## src/rtl/cache_config_pkg.sv

```systemverilog
// Shared cache-hierarchy configuration: bus widths, L3 arbiter requester count
// and the arbiter state encoding used by l3_bus_arbiter and topmod.
package cache_config;

    localparam int CACHE_ADDRESS_WIDTH = 32;
    localparam int CACHE_DATA_WIDTH    = 32;

    // Number of L2 requesters sharing the L3 port; topmod sizes its wiring from this too.
    localparam int ARB_NUM_REQ = 4;

    typedef enum logic [1:0] {
        ARB_IDLE,
        ARB_ISSUE,
        ARB_WAIT,
        ARB_RESPOND
    } arb_state_t;

endpackage

```

## src/rtl/l3_bus_arbiter_rr_priority_picker.sv

```systemverilog
// Combinational round-robin picker: first requester set after last_grant,
// wrapping modulo NUM_REQ, returned one-hot.
module rr_priority_picker
    import cache_config::*;
#(
    parameter int NUM_REQ = ARB_NUM_REQ,
    parameter int IDX_W   = $clog2(NUM_REQ)
) (
    input  logic [NUM_REQ-1:0] req,
    input  logic [IDX_W-1:0]   last_grant,
    output logic [NUM_REQ-1:0] next_grant,
    output logic               any_req
);

    logic [IDX_W-1:0] idx;

    // NOTE: every variable assigned in always_comb gets a default first so no latch is inferred.
    always_comb begin
        next_grant = '0;
        idx        = '0;
        for (int k = 1; k <= NUM_REQ; k++) begin
            idx = IDX_W'((int'(last_grant) + k) % NUM_REQ);
            if (req[idx] && (next_grant == '0)) begin
                next_grant[idx] = 1'b1;
            end
        end
    end

    assign any_req = |req;

endmodule

```

## src/rtl/l3_bus_arbiter.sv

```systemverilog
// Round-robin arbiter sharing the single L3 port among the per-core L2 caches.
// Optional WAIT watchdog enabled by defining L3_ARB_TIMEOUT_EN.
module l3_bus_arbiter
    import cache_config::*;
#(
    parameter int NUM_REQ        = ARB_NUM_REQ,
    parameter int ADDRESS_WIDTH  = CACHE_ADDRESS_WIDTH,
    parameter int DATA_WIDTH     = CACHE_DATA_WIDTH,
    parameter int TIMEOUT_CYCLES = 256
) (
    input  logic                          clk,
    input  logic                          reset,
    input  logic [NUM_REQ-1:0]            req_valid,
    input  logic [NUM_REQ-1:0]            req_write,
    input  logic [NUM_REQ*ADDRESS_WIDTH-1:0] req_addr,
    input  logic [NUM_REQ*DATA_WIDTH-1:0] req_wdata,
    output logic [NUM_REQ-1:0]            grant,
    output logic [NUM_REQ-1:0]            resp_valid,
    output logic [DATA_WIDTH-1:0]         resp_rdata,
    output logic                          resp_error,
    output logic                          l3_read_request,
    output logic                          l3_write_request,
    output logic [ADDRESS_WIDTH-1:0]      l3_address,
    output logic [DATA_WIDTH-1:0]         l3_write_data,
    input  logic [DATA_WIDTH-1:0]         l3_read_data,
    input  logic                          l3_ready,
    output logic                          arb_timeout
);

    localparam int IDX_W = $clog2(NUM_REQ);

    if (NUM_REQ < 2 || TIMEOUT_CYCLES < 2) begin : g_param_check
        $error("l3_bus_arbiter: NUM_REQ and TIMEOUT_CYCLES must both be at least 2");
    end

    arb_state_t                state;
    logic [IDX_W-1:0]          last_grant;
    logic [IDX_W-1:0]          win_idx;
    logic [NUM_REQ-1:0]        next_grant;
    logic                      any_req;
    logic [ADDRESS_WIDTH-1:0]  win_addr;
    logic [DATA_WIDTH-1:0]     win_wdata;
    logic                      win_write;
    logic                      lat_write;

    rr_priority_picker #(
        .NUM_REQ (NUM_REQ)
    ) u_picker (
        .req        (req_valid),
        .last_grant (last_grant),
        .next_grant (next_grant),
        .any_req    (any_req)
    );

    // Steer the winning requester's slice onto the latch inputs.
    always_comb begin
        win_idx   = '0;
        win_addr  = '0;
        win_wdata = '0;
        win_write = 1'b0;
        for (int i = 0; i < NUM_REQ; i++) begin
            if (next_grant[i]) begin
                win_idx   = IDX_W'(i);
                win_addr  = req_addr[i*ADDRESS_WIDTH +: ADDRESS_WIDTH];
                win_wdata = req_wdata[i*DATA_WIDTH +: DATA_WIDTH];
                win_write = req_write[i];
            end
        end
    end

`ifdef L3_ARB_TIMEOUT_EN
    localparam int CNT_W = $clog2(TIMEOUT_CYCLES);
    localparam logic [CNT_W-1:0] WAIT_LIMIT = CNT_W'(TIMEOUT_CYCLES - 1);

    logic [CNT_W-1:0] wait_count;
`else
    assign resp_error  = 1'b0;
    assign arb_timeout = 1'b0;
`endif

    // NOTE: reset is synchronous, so it lives inside the clocked block, and all state uses <=.
    always_ff @(posedge clk) begin
        if (reset) begin
            state            <= ARB_IDLE;
            last_grant       <= IDX_W'(NUM_REQ - 1);
            grant            <= '0;
            resp_valid       <= '0;
            resp_rdata       <= '0;
            l3_read_request  <= 1'b0;
            l3_write_request <= 1'b0;
            l3_address       <= '0;
            l3_write_data    <= '0;
            lat_write        <= 1'b0;
`ifdef L3_ARB_TIMEOUT_EN
            resp_error       <= 1'b0;
            arb_timeout      <= 1'b0;
            wait_count       <= '0;
`endif
        end else begin
            case (state)
                ARB_IDLE: begin
                    if (any_req) begin
                        grant            <= next_grant;
                        last_grant       <= win_idx;
                        lat_write        <= win_write;
                        l3_address       <= win_addr;
                        l3_write_data    <= win_wdata;
                        l3_read_request  <= ~win_write;
                        l3_write_request <= win_write;
                        state            <= ARB_ISSUE;
                    end
                end

                ARB_ISSUE: begin
                    l3_read_request  <= 1'b0;
                    l3_write_request <= 1'b0;
`ifdef L3_ARB_TIMEOUT_EN
                    wait_count       <= '0;
`endif
                    state            <= ARB_WAIT;
                end

                ARB_WAIT: begin
                    if (l3_ready) begin
                        resp_valid <= grant;
                        resp_rdata <= lat_write ? '0 : l3_read_data;
                        state      <= ARB_RESPOND;
                    end
`ifdef L3_ARB_TIMEOUT_EN
                    else if (wait_count == WAIT_LIMIT) begin
                        resp_valid  <= grant;
                        resp_rdata  <= '0;
                        resp_error  <= 1'b1;
                        arb_timeout <= 1'b1;
                        state       <= ARB_RESPOND;
                    end else begin
                        wait_count <= wait_count + 1'b1;
                    end
`endif
                end

                ARB_RESPOND: begin
                    // Completion pulse ends; the port is released on entry to IDLE.
                    resp_valid  <= '0;
                    resp_rdata  <= '0;
                    grant       <= '0;
`ifdef L3_ARB_TIMEOUT_EN
                    resp_error  <= 1'b0;
                    arb_timeout <= 1'b0;
`endif
                    state       <= ARB_IDLE;
                end

                default: state <= ARB_IDLE;
            endcase
        end
    end

endmodule

```

## config.mk

```make
export PLATFORM = ihp-sg13g2
export DESIGN_NAME = l3_bus_arbiter
export DESIGN_NICKNAME = d
export VERILOG_FILES = /design/src/rtl/cache_config_pkg.sv /design/src/rtl/l3_bus_arbiter_rr_priority_picker.sv /design/src/rtl/l3_bus_arbiter.sv
export SDC_FILE = /design/constraint.sdc
export NUM_CORES = 1
export LEC_CHECK = 0
export ABC_CLOCK_PERIOD_IN_PS = 4400
export BUFFER_PORTS_ARGS = -buffer_cell sg13g2_buf_2
export CAP_MARGIN = 20
export CELL_PAD_IN_SITES_DETAIL_PLACEMENT = 1
export CELL_PAD_IN_SITES_GLOBAL_PLACEMENT = 1
export CORE_ASPECT_RATIO = 1.5
export CORE_MARGIN = 30
export CORE_UTILIZATION = 35
export CTS_BUF_LIST = sg13g2_buf_8 sg13g2_buf_16
export DETAILED_ROUTE_END_ITERATION = 10
export GPL_ROUTABILITY_DRIVEN = 0
export GPL_TIMING_DRIVEN = 0
export PLACE_DENSITY = 0.94
export SLEW_MARGIN = 10
export SYNTH_ARGS = -nofsm -noshare
export SYNTH_HDL_FRONTEND = slang
export SYNTH_HIERARCHICAL = 1
export SYNTH_SLANG_ARGS = --single-unit
export TNS_END_PERCENT = 5
```

## constraint.sdc

```tcl
create_clock -name clk -period 4.4 [get_ports clk]
set_clock_uncertainty 0.1 [all_clocks]
set_input_delay 0.88 -clock clk [delete_from_list [all_inputs] [get_ports clk]]
set_output_delay 0.88 -clock clk [all_outputs]
set_load 0.03 [all_outputs]
```

==> flow_summary.toml, run 1 <==
[clock_network]
cts_resized = 0
cts_root_buffer = "buf_8"
clk_pin_slew_ns = 0.03
cts_buffers = 17
postCtsSetupBuffers = 0
htree_levels = 4
clock_latency_ns = 0.30
clk_path_buf_depth = 2
cts_tree = "built"
cts_hold_buf = 0
cts_num_sinks = 111

[setup_path]
critPathArrivalTime_ns = 2.60
start_kind = "input pin"
crit_slowest_cell = "buf_1"
slowest_delay_ns = 0.23
path_max_fanout = 8
r2r-start = "last_grant[1]$_SDFFE_PP1P_"
timing.rr.end = "l3_address[12]$_SDFFE_PP0P_"
regToRegSetupSlack_ns = 2.19
cp-end-kind = "flop"
ff2ff_path_depth = 12
crit_path_cell_trace = "buf_2 -> a21oi_2 -> or2_1 -> and3_1 -> buf_8 -> nand2b_1 -> buf_4 -> buf_1 -> buf_4 -> buf_1 -> o21ai_1 -> a221oi_1 -> nor3_1"
criticalPathCategory = "input pin to flop"
worstPathRequired_ns = 4.47

[power]
ir_worst_vdd_uv = 3096
power_density_mw_per_mm2 = 208.2
leakage_nw = 947.1

[synth]
synth.avg_cell_area_sq_um = 15.12
synthCells = 787
synth_warnings = 4
yosys-top-cells-count = "dfrbpq_1 (111), nor2_1 (104), a21oi_1 (77)"
yosys_most_used_dff = "dfrbpq_1"
synth_area_sq_mm = 0.01190
synth_top_area_share_pct = 45.71
ys_types = 33
ys_ff_latch = 111
yosys.area.top_type = "dfrbpq_1"
synthTopCellsByArea = "dfrbpq_1 (46%), a221oi_1 (7.9%), nor2_1 (6.3%)"
synth.yosys.seq_area_share_pct = 45.71
yosysMostFrequentCell = "dfrbpq_1"

[layout]
seq_area_sq_mm = 0.005438
fin_cells = 1390
n_antenna_cell = 0
syn_to_final_growth_pct = 48.17
n_fill_cell = 2515
multi_input_area_sq_mm = 0.005079
drive_gt1_share_pct = 34.17
nets = 1690

[sta]
rsz0062_at_grt = "false"
finalCritPeriodShare_pct = 57.50
setup_viol = 0
tightest_slew_ns = 0.4909
finalHoldViolations = 0
slew-limit-headroom_pct = 80.42
max_freq_mhz = 395.3
drv_fanout = 1
setup-tns-final_ns = 0
period_needed_ns = 2.530
drv_slew = 0

[hold_path]
hold_class = "flop to flop"
hold_end = "resp_rdata[6]$_SDFFE_PP0P_"
min_from = "resp_rdata[6]$_SDFFE_PP0P_"
whs_path_depth = 2

[flow_run]
maxCapViolCount = 0

[drt]
drc = 0
route.metal3.wl_um = 21530
routed_wl_um = 52490
drt-vias-per-instance = 5.847
drt-pass1-iter-count = 5
wl_metal2_um = 29020
vias = 8128
wire_per_inst_um = 37.76
drtIter0Drc = 589
wl_metal4_um = 1946
antenna_left = 0
dr.max_layer_used = "Metal4"

[floorplan]
dieArea_sq_mm = 0.06018
initial_utilization_pct = 35.51
tap-cell-count = 0
pin_count = 407
fp-row-count = 59
dieHeight_um = 285.8
die_x_um = 210.5
core_area_sq_mm = 0.03351

[grt]
grt_pass1_wl_um = 72810
grt_max_degree = 17
first_global_vias = 8390
grt_antenna_before_repair = 0
groute.usage.overall_pct = 11.25
overflow = 0

[placed_design]
dp.cells = 1371
dpl.hpwl_um = 45280
io_buffers = 403

[outcome]
status = "finished, violations left"
violations = "fanout limit"
==> logic make-up after synthesis <==
family / share of synthesized area, %
buf+inv: 11.50
flops: 45.71
xor+xnor: 0.1220
compound gates: 23.09
mux: 0.3050
other cells: 0.1220
simple gates: 19.15
==> per-stage QoR <==
step	power (mW)	hold WS [ns]	setup slack (ns)	area (sq um)	utilization [%]
floorplan	2.327	0.1884	2.389	12700	-
global placement	2.736	0.1851	2.022	16360	48.83
detailed placement	2.835	0.1973	1.494	16870	50.34
CTS	3.689	0.2064	1.809	17620	52.60
global route	3.838	0.2248	1.678	17630	52.62
finish	3.670	0.2073	1.870	17630	52.62
==> how the worst max path moves through the flow <==
stage            startpoint                             end  slack, ns  cells after the start
4_1_cts        req_valid[3]  l3_write_data[20]$_SDFFE_PP0P_       1.81                     12
3_3_place_gp   req_valid[3]  l3_write_data[18]$_SDFFE_PP0P_       2.02                     10
5_1_grt        req_valid[3]  l3_write_data[20]$_SDFFE_PP0P_       1.68                     12
3_5_place_dp   req_valid[3]  l3_write_data[20]$_SDFFE_PP0P_       1.49                     12
2_1_floorplan  req_valid[3]  l3_write_data[13]$_SDFFE_PP0P_       2.39                     10
6_report       req_valid[1]  l3_write_data[20]$_SDFFE_PP0P_       1.87                     13
==> worst max-delay path: cells and delay by family <==
kind,cells,cell delay [ns]
buffers and inverters,6,0.93
and+or+nand+nor,4,0.39
AOI/OAI and AO/OA,3,0.38
==> layout make-up <==
cell class | count | share of cell area (%)
Sequential cell | 111 | 30.84
Multi-Input combinational cell | 527 | 28.81
Timing Repair Buffer | 474 | 23.66
Buffer | 77 | 5.526
Tie cell | 113 | 4.652
Clock buffer | 17 | 4.250
Inverter | 70 | 2.233
Clock inverter | 1 | 0.03087
==> sequential cells by signal (all words and copies together), names as in the netlist <==
name,flops
grant,4
l3_address,32
l3_read_request,1
l3_write_data,32
l3_write_request,1
last_grant,2
lat_write,1
resp_rdata,32
resp_valid,4
state,2
==> placed cells by master (no fill, tap or decap), drive strengths merged, types with 2 or more instances in the layout <==
master  instances
buf           568
a22oi          40
inv            71
nor3           67
nand2b         70
tiehi         111
nand2           8
a21oi          78
a221oi         65
nor2          106
nor2b           5
mux2            2
dfrbpq        111
o21ai          71
tielo           2
or2             8
==> where the power goes <==
part	switching, mW	internal [mW]	total, mW
logic	0.714	0.455	1.17
registers	0.0627	1.60	1.66
clock network	0.298	0.545	0.844
==> metal layers <==
metal   GRT usage (%)  vias to the layer above
Metal2          30.21                     3924
Metal5              0                        -
Metal1              -                     3946
Metal4        0.06564                        0
Metal3          16.33                      258
No activity file was read; power rests on OpenSTA's default activity.
==> run 2, diff against run 1 <==
--- a/config.mk
+++ b/config.mk
@@ -5,19 +5,19 @@
 export SDC_FILE = /design/constraint.sdc
 export NUM_CORES = 1
 export LEC_CHECK = 0
-export ABC_CLOCK_PERIOD_IN_PS = 4400
+export ABC_CLOCK_PERIOD_IN_PS = 2150
 export BUFFER_PORTS_ARGS = -buffer_cell sg13g2_buf_2
 export CAP_MARGIN = 20
 export CELL_PAD_IN_SITES_DETAIL_PLACEMENT = 1
 export CELL_PAD_IN_SITES_GLOBAL_PLACEMENT = 1
 export CORE_ASPECT_RATIO = 1.5
 export CORE_MARGIN = 30
-export CORE_UTILIZATION = 35
+export CORE_UTILIZATION = 31
 export CTS_BUF_LIST = sg13g2_buf_8 sg13g2_buf_16
 export DETAILED_ROUTE_END_ITERATION = 10
 export GPL_ROUTABILITY_DRIVEN = 0
 export GPL_TIMING_DRIVEN = 0
-export PLACE_DENSITY = 0.94
+export PLACE_DENSITY = 0.88
 export SLEW_MARGIN = 10
 export SYNTH_ARGS = -nofsm -noshare
 export SYNTH_HDL_FRONTEND = slang
==> constraint.sdc (replaced) <==
create_clock -name clk -period 2.15 [get_ports clk]
set_clock_uncertainty 0.1 [all_clocks]
set_input_delay 0.43 -clock clk [delete_from_list [all_inputs] [get_ports clk]]
set_output_delay 0.43 -clock clk [all_outputs]
set_load 0.03 [all_outputs]
==> flow_summary.toml, run 2 (synthesis results as in run 1) <==
[setup_path]
slowest_delay_ns = 0.21
crit_top_cell = "buf_2"
path_max_fanout = 8
crit_slowest_cell = "buf_1"
crit_path_cell_trace = "buf_2 -> a21oi_2 -> or2_1 -> and3_1 -> buf_8 -> buf_2 -> buf_1 -> buf_2 -> buf_1 -> a21oi_1 -> o21ai_1 -> a221oi_1 -> nor3_1"
ff2ff_path_depth = 13
critPathArrivalTime_ns = 2.09
cp-end-kind = "flop"
worstPathRequired_ns = 2.22
criticalPathCategory = "flop to flop"
start_kind = "flop"

[layout]
seq_area_sq_mm = 0.005438
n_antenna_cell = 0
final_cell_mix = "buf_2 (433), dfrbpq_1 (111), tiehi (111), nor2_1 (104), buf_1 (91)"
n_fill_cell = 2820
layout_commonest_cell = "buf_2"
drive_gt1_share_pct = 35.11
fin_util_pct = 46.53
multi_input_area_sq_mm = 0.005088
nets = 1690
syn_to_final_growth_pct = 48.41
reg.largest.list = "l3_address x32, l3_write_data x32, resp_rdata x32"

[sta]
drv_fanout = 1
setup_viol = 0
drv_slew = 0
slew-limit-headroom_pct = 82.12
finalHoldViolations = 0
tightest_slew_ns = 0.4483
whs_ns = 0.1902
finalCritPeriodShare_pct = 93.61
max_freq_mhz = 496.8
period_needed_ns = 2.013

[placed_design]
io_buffers = 403
dpl.hpwl_um = 45130

[clock_network]
cts_root_buffer = "buf_8"
postCtsSetupBuffers = 0
clk_pin_slew_ns = 0.03
cts_num_sinks = 111
cts_tree = "built"
cts_buffers = 17
htree_levels = 4
clk_path_buf_depth = 2
clock_latency_ns = 0.31
cts_hold_buf = 0

[floorplan]
tap-cell-count = 0
die_x_um = 220.0
fp-row-count = 63
core_area_sq_mm = 0.03795
dieHeight_um = 300.0
initial_utilization_pct = 31.35
pin_count = 407
dieArea_sq_mm = 0.06598

[drt]
wire_per_inst_um = 37.45
drt-vias-per-instance = 5.735
wl_metal2_um = 28580
routed_wl_um = 52050
drtIter0Drc = 590
antenna_left = 0
route.metal3.wl_um = 21370
drc = 0
dr.max_layer_used = "Metal4"
drt-pass1-iter-count = 4
vias = 7971
wl_metal4_um = 2098

[outcome]
status = "finished, violations left"
violations = "fanout limit"

[power]
finalPower_mw = 7.494
power_density_mw_per_mm2 = 424.4
leakage_nw = 1237
ir_worst_vdd_uv = 5673

[hold_path]
whs_path_depth = 2
hold_class = "flop to flop"

[flow_run]
maxCapViolCount = 0

[grt]
grt_antenna_before_repair = 0
groute.usage.overall_pct = 10.14
first_global_vias = 8302
overflow = 0
grt_pass1_wl_um = 70930
grt_max_degree = 17
## run 2: changes by cell type in the layout (fill, tap and decap cells not counted)
cell / previous run / this run
buf_2: 422 / 433
a21oi_1: 77 / 76
nor2b_2: 2 / 3
a21oi_2: 1 / 2
buf_1: 102 / 91
nor2b_1: 3 / 2
## run 2: worst paths after layout
kind	slack (ns)	from	end
worst max-delay path	0.14	last_grant[1]$_SDFFE_PP1P_	l3_address[6]$_SDFFE_PP0P_
worst min-delay path	0.19	l3_read_request$_SDFFE_PP0P_	l3_read_request$_SDFFE_PP0P_
worst max register to register	0.14	last_grant[1]$_SDFFE_PP1P_	l3_address[6]$_SDFFE_PP0P_
worst min register to register	0.19	l3_read_request$_SDFFE_PP0P_	l3_read_request$_SDFFE_PP0P_
## run 2: layout make-up
| cell class | instances | share of cell area (%) |
|---|---|---|
| plain buffers | 77 | 5.517 |
| clock buffers | 17 | 4.243 |
| clock inverters | 1 | 0.03082 |
| inverters | 70 | 2.230 |
| multi-input cells | 527 | 28.81 |
| flip-flops and latches | 111 | 30.79 |
| tie cells | 113 | 4.644 |
| repair buffers | 474 | 23.73 |
## run 2: worst max-delay path, delay by kind of cell, from the launching register on
kind / cells / cell delay (ns)
DFF: 1 / 0.18
buffers and inverters: 6 / 0.84
AOI/OAI and AO/OA: 4 / 0.41
and+or+nand+nor: 3 / 0.34
## run 2: timing repair
item / CTS / global route
hold endpoints to repair: 0 / 0
pin swaps: 0 / 1
endpoints found under the setup margin: 49 / 51
gates resized for setup: 4 / 9
## run 2: power breakdown
part / internal (mW) / switching (mW)
sequential: 3.26 / 0.122
combinational: 0.935 / 1.45
clock: 1.12 / 0.605
total: 5.32 / 2.18
## run 2: stage by stage
step / TNS [ns] / setup WS [ns] / instance area (sq um) / instances
2_1_floorplan: 0 / 0.5894 / 12700 / 898
3_3_place_gp: 0 / 0.1355 / 16360 / 1301
3_5_place_dp: -16.97 / -0.3659 / 16870 / 1371
4_1_cts: 0 / 0.03574 / 17640 / 1389
5_1_grt: -0.004401 / -0.004401 / 17660 / 1390
6_report: 0 / 0.1373 / 17660 / 1390
## run 2: metal layers
layer,global-route usage [%],up-vias
Metal4,0.4693,0
Metal1,-,3950
Metal5,0,-
Metal2,26.55,3801
Metal3,14.79,220
==> run 3, diff against run 2 <==
--- a/config.mk
+++ b/config.mk
@@ -5,7 +5,8 @@
 export SDC_FILE = /design/constraint.sdc
 export NUM_CORES = 1
 export LEC_CHECK = 0
-export ABC_CLOCK_PERIOD_IN_PS = 2150
+export ABC_AREA = 1
+export ABC_CLOCK_PERIOD_IN_PS = 1700
 export BUFFER_PORTS_ARGS = -buffer_cell sg13g2_buf_2
 export CAP_MARGIN = 20
 export CELL_PAD_IN_SITES_DETAIL_PLACEMENT = 1
@@ -17,7 +18,7 @@
 export DETAILED_ROUTE_END_ITERATION = 10
 export GPL_ROUTABILITY_DRIVEN = 0
 export GPL_TIMING_DRIVEN = 0
-export PLACE_DENSITY = 0.88
+export PLACE_DENSITY = 0.89
 export SLEW_MARGIN = 10
 export SYNTH_ARGS = -nofsm -noshare
 export SYNTH_HDL_FRONTEND = slang
==> constraint.sdc (replaced) <==
create_clock -name clk -period 1.7 [get_ports clk]
set_clock_uncertainty 0.1 [all_clocks]
set_input_delay 0.34 -clock clk [delete_from_list [all_inputs] [get_ports clk]]
set_output_delay 0.34 -clock clk [all_outputs]
set_load 0.03 [all_outputs]
==> flow_summary.toml, run 3 <==
[synth]
synthCells = 980
yosys.area.top_type = "dfrbpq_1"
synth.yosys.seq_area_share_pct = 42.98
synth_area_sq_mm = 0.01266
yosys-top-cells-count = "nand2_1 (244), inv_1 (147), o21ai_1 (138)"
yosysMostFrequentCell = "nand2_1"
yosys_most_used_dff = "dfrbpq_1"
ys_types = 26
synthTopCellsByArea = "dfrbpq_1 (43%), nand2_1 (14%), o21ai_1 (9.9%)"
synth.avg_cell_area_sq_um = 12.91
synth_warnings = 4
synth_top_area_share_pct = 42.98
ys_ff_latch = 111

[placed_design]
dp.cells = 1563
io_buffers = 403
pre_cts_ws_ns = -1.223
dpl.hpwl_um = 47740

[sta]
period_needed_ns = 2.262
drv_fanout = 1
setup_viol = 71
finalHoldViolations = 0
fin_ws_ns = -0.5620
slew-limit-headroom_pct = 88.41
drv_slew = 0
rsz0062_at_grt = "true"
max_freq_mhz = 442.1
tightest_slew_ns = 0.2906
finalCritPeriodShare_pct = 133.1

[layout]
fin_cells = 1635
syn_to_final_growth_pct = 57.82
n_antenna_cell = 0
final_cell_mix = "buf_2 (433), nand2_1 (219), inv_1 (156), o21ai_1 (138), tiehi (111)"
nets = 1922
n_fill_cell = 3077
drive_gt1_share_pct = 35.66
layout_commonest_cell = "buf_2"
reg.largest.list = "l3_address x32, l3_write_data x32, resp_rdata x32"

[drt]
drt-vias-per-instance = 5.605
routed_wl_um = 57110
dr.max_layer_used = "Metal5"
drt-pass1-iter-count = 6
vias = 9164
drc = 0
wl_metal2_um = 32760
route.metal3.wl_um = 21170
antenna_left = 0
wl_metal4_um = 3099
drtIter0Drc = 588
wire_per_inst_um = 34.93

[floorplan]
fp-row-count = 65
pin_count = 407
core_area_sq_mm = 0.04045
dieHeight_um = 307.5
tap-cell-count = 0
dieArea_sq_mm = 0.06917
die_x_um = 225.0
initial_utilization_pct = 31.29

[outcome]
violations = "fanout limit, setup timing"
status = "finished, violations left"

[grt]
grt_max_degree = 17
grt_antenna_before_repair = 0
overflow = 0
groute.usage.overall_pct = 10.55
grt_pass1_wl_um = 78420
first_global_vias = 9100

[flow_run]
maxCapViolCount = 0

[power]
power.switching_mw = 6.848
p_clk_share_pct = 12.7
combPwrFrac_pct = 59.0
intPower_mw = 11.09
leakage_nw = 1229
switching_share_pct = 38.18
ir_worst_vdd_uv = 22110
p_seq_share_pct = 28.2
power_density_mw_per_mm2 = 898.0

[setup_path]
path_max_fanout = 8
path_buf_inv = 9
crit_path_cell_trace = "buf_8 -> buf_1 -> nand2_2 -> nand3_1 -> nand2_1 -> nand2_2 -> buf_8 -> nor3_2 -> nor3_2 -> nand4_1 -> nand2_2 -> buf_8 -> nor2_2 -> nand2_2 -> buf_8 -> buf_16 -> buf_4 -> buf_16 -> buf_16 -> o21ai_1 -> nand2_1 -> a21oi_1"
start_kind = "flop"
worstPathRequired_ns = 1.77
slowest_delay_ns = 0.21
critPathTopFamily = "simple AND/OR/NAND/NOR gates"
crit_slowest_cell = "dfrbpq_2"
cp-end-kind = "flop"
criticalPathCategory = "flop to flop"
critPathArrivalTime_ns = 2.34

[clock_network]
clock_latency_ns = 0.31
cts_tree = "built"
cts_buffers = 17
clk_path_buf_depth = 2
htree_levels = 4
cts_num_sinks = 111
cts_root_buffer = "buf_8"
clk_pin_slew_ns = 0.03

[hold_path]
hold_class = "input pin to flop"
[run 3: changes by cell type after synthesis, sizes merged, moves of 4 or more]
cell	before	now
nand3	1	6
inv	70	152
nor3	67	9
nand2	8	253
o21ai	71	138
a22oi	40	96
nor2	106	50
nand2b	70	1
or2	8	0
a221oi	65	0
nand4	0	4
[run 3: worst paths after layout]
path	slack (ns)	depth (start not counted)	endpoint	startpoint
max reg2reg	-0.56	22	l3_write_data[21]$_SDFFE_PP0P_	last_grant[0]$_SDFFE_PP1P_
min	0.13	3	resp_rdata[25]$_SDFFE_PP0P_	l3_read_data[25]
max	-0.56	22	l3_write_data[21]$_SDFFE_PP0P_	last_grant[0]$_SDFFE_PP1P_
min reg2reg	0.21	2	resp_valid[1]$_SDFFE_PP0P_	resp_valid[1]$_SDFFE_PP0P_
[run 3: repair_timing]
action	CTS	global route
pin swaps	42	41
setup buffers	26	14
hold buffers	0	0
gates resized for setup	118	24
setup endpoints to repair	73	73
[run 3: tightest hold or removal path, cell delays in order]
cell and delay (ns):
buf_2 0.06, a22oi_1 0.07, nor2_1 0.04
[run 3: through the flow]
step	cell area (sq um)	power (mW)	hold WS, ns	util, %	setup TNS [ns]
6_report	19970	17.94	0.1264	49.37	-32.33
5_1_grt	19970	18.91	0.1009	49.37	-42.26
4_1_cts	19740	17.60	0.09729	48.79	-29.05
3_5_place_dp	17890	13.47	0.1976	44.23	-75.27
3_3_place_gp	17390	12.65	0.1745	43.00	-23.08
2_1_floorplan	13740	10.19	0.1945	-	-0.7707
[run 3: routing by layer]
| layer | vias up | track usage, % |
|---|---|---|
| Metal4 | 6 | 0.5219 |
| Metal1 | 4480 | - |
| Metal5 | - | 0 |
| Metal2 | 4353 | 29.80 |
| Metal3 | 325 | 13.76 |
[run 3: kinds of logic (layout without fill, tap and decap cells)]
| logic type | after synthesis | count (layout) | synth area share, % |
|---|---|---|---|
| AO/OA/AOI/OAI | 312 | 312 | 23.72 |
| XOR/XNOR | 1 | 1 | 0.1147 |
| buffers and inverters | 226 | 770 | 13.31 |
| flip-flops | 111 | 111 | 42.98 |
| other | 2 | 113 | 0.1147 |
| AND/OR/NAND/NOR | 328 | 328 | 19.76 |
[run 3: area by class of cell]
class	count	area, sq um	area share [%]
inverter	152	867.3	4.342
buffer	74	1130	5.660
timing repair buffer	513	5209	26.08
tie	113	820.1	4.106
multi-input combinational	641	5679	28.43
clock buffer	17	749.3	3.752
sequential	111	5441	27.24
clock inverter	14	76.20	0.3815
[run 3: power by group through the flow]
stage	sequential [mW]	combinational, mW	clock (mW)
after floorplan	5.78	4.40	0
after global placement	5.07	7.58	0
after detailed placement	5.11	8.36	0
after CTS	5.05	10.2	2.32
after global routing	5.11	11.4	2.41
final	5.06	10.6	2.28
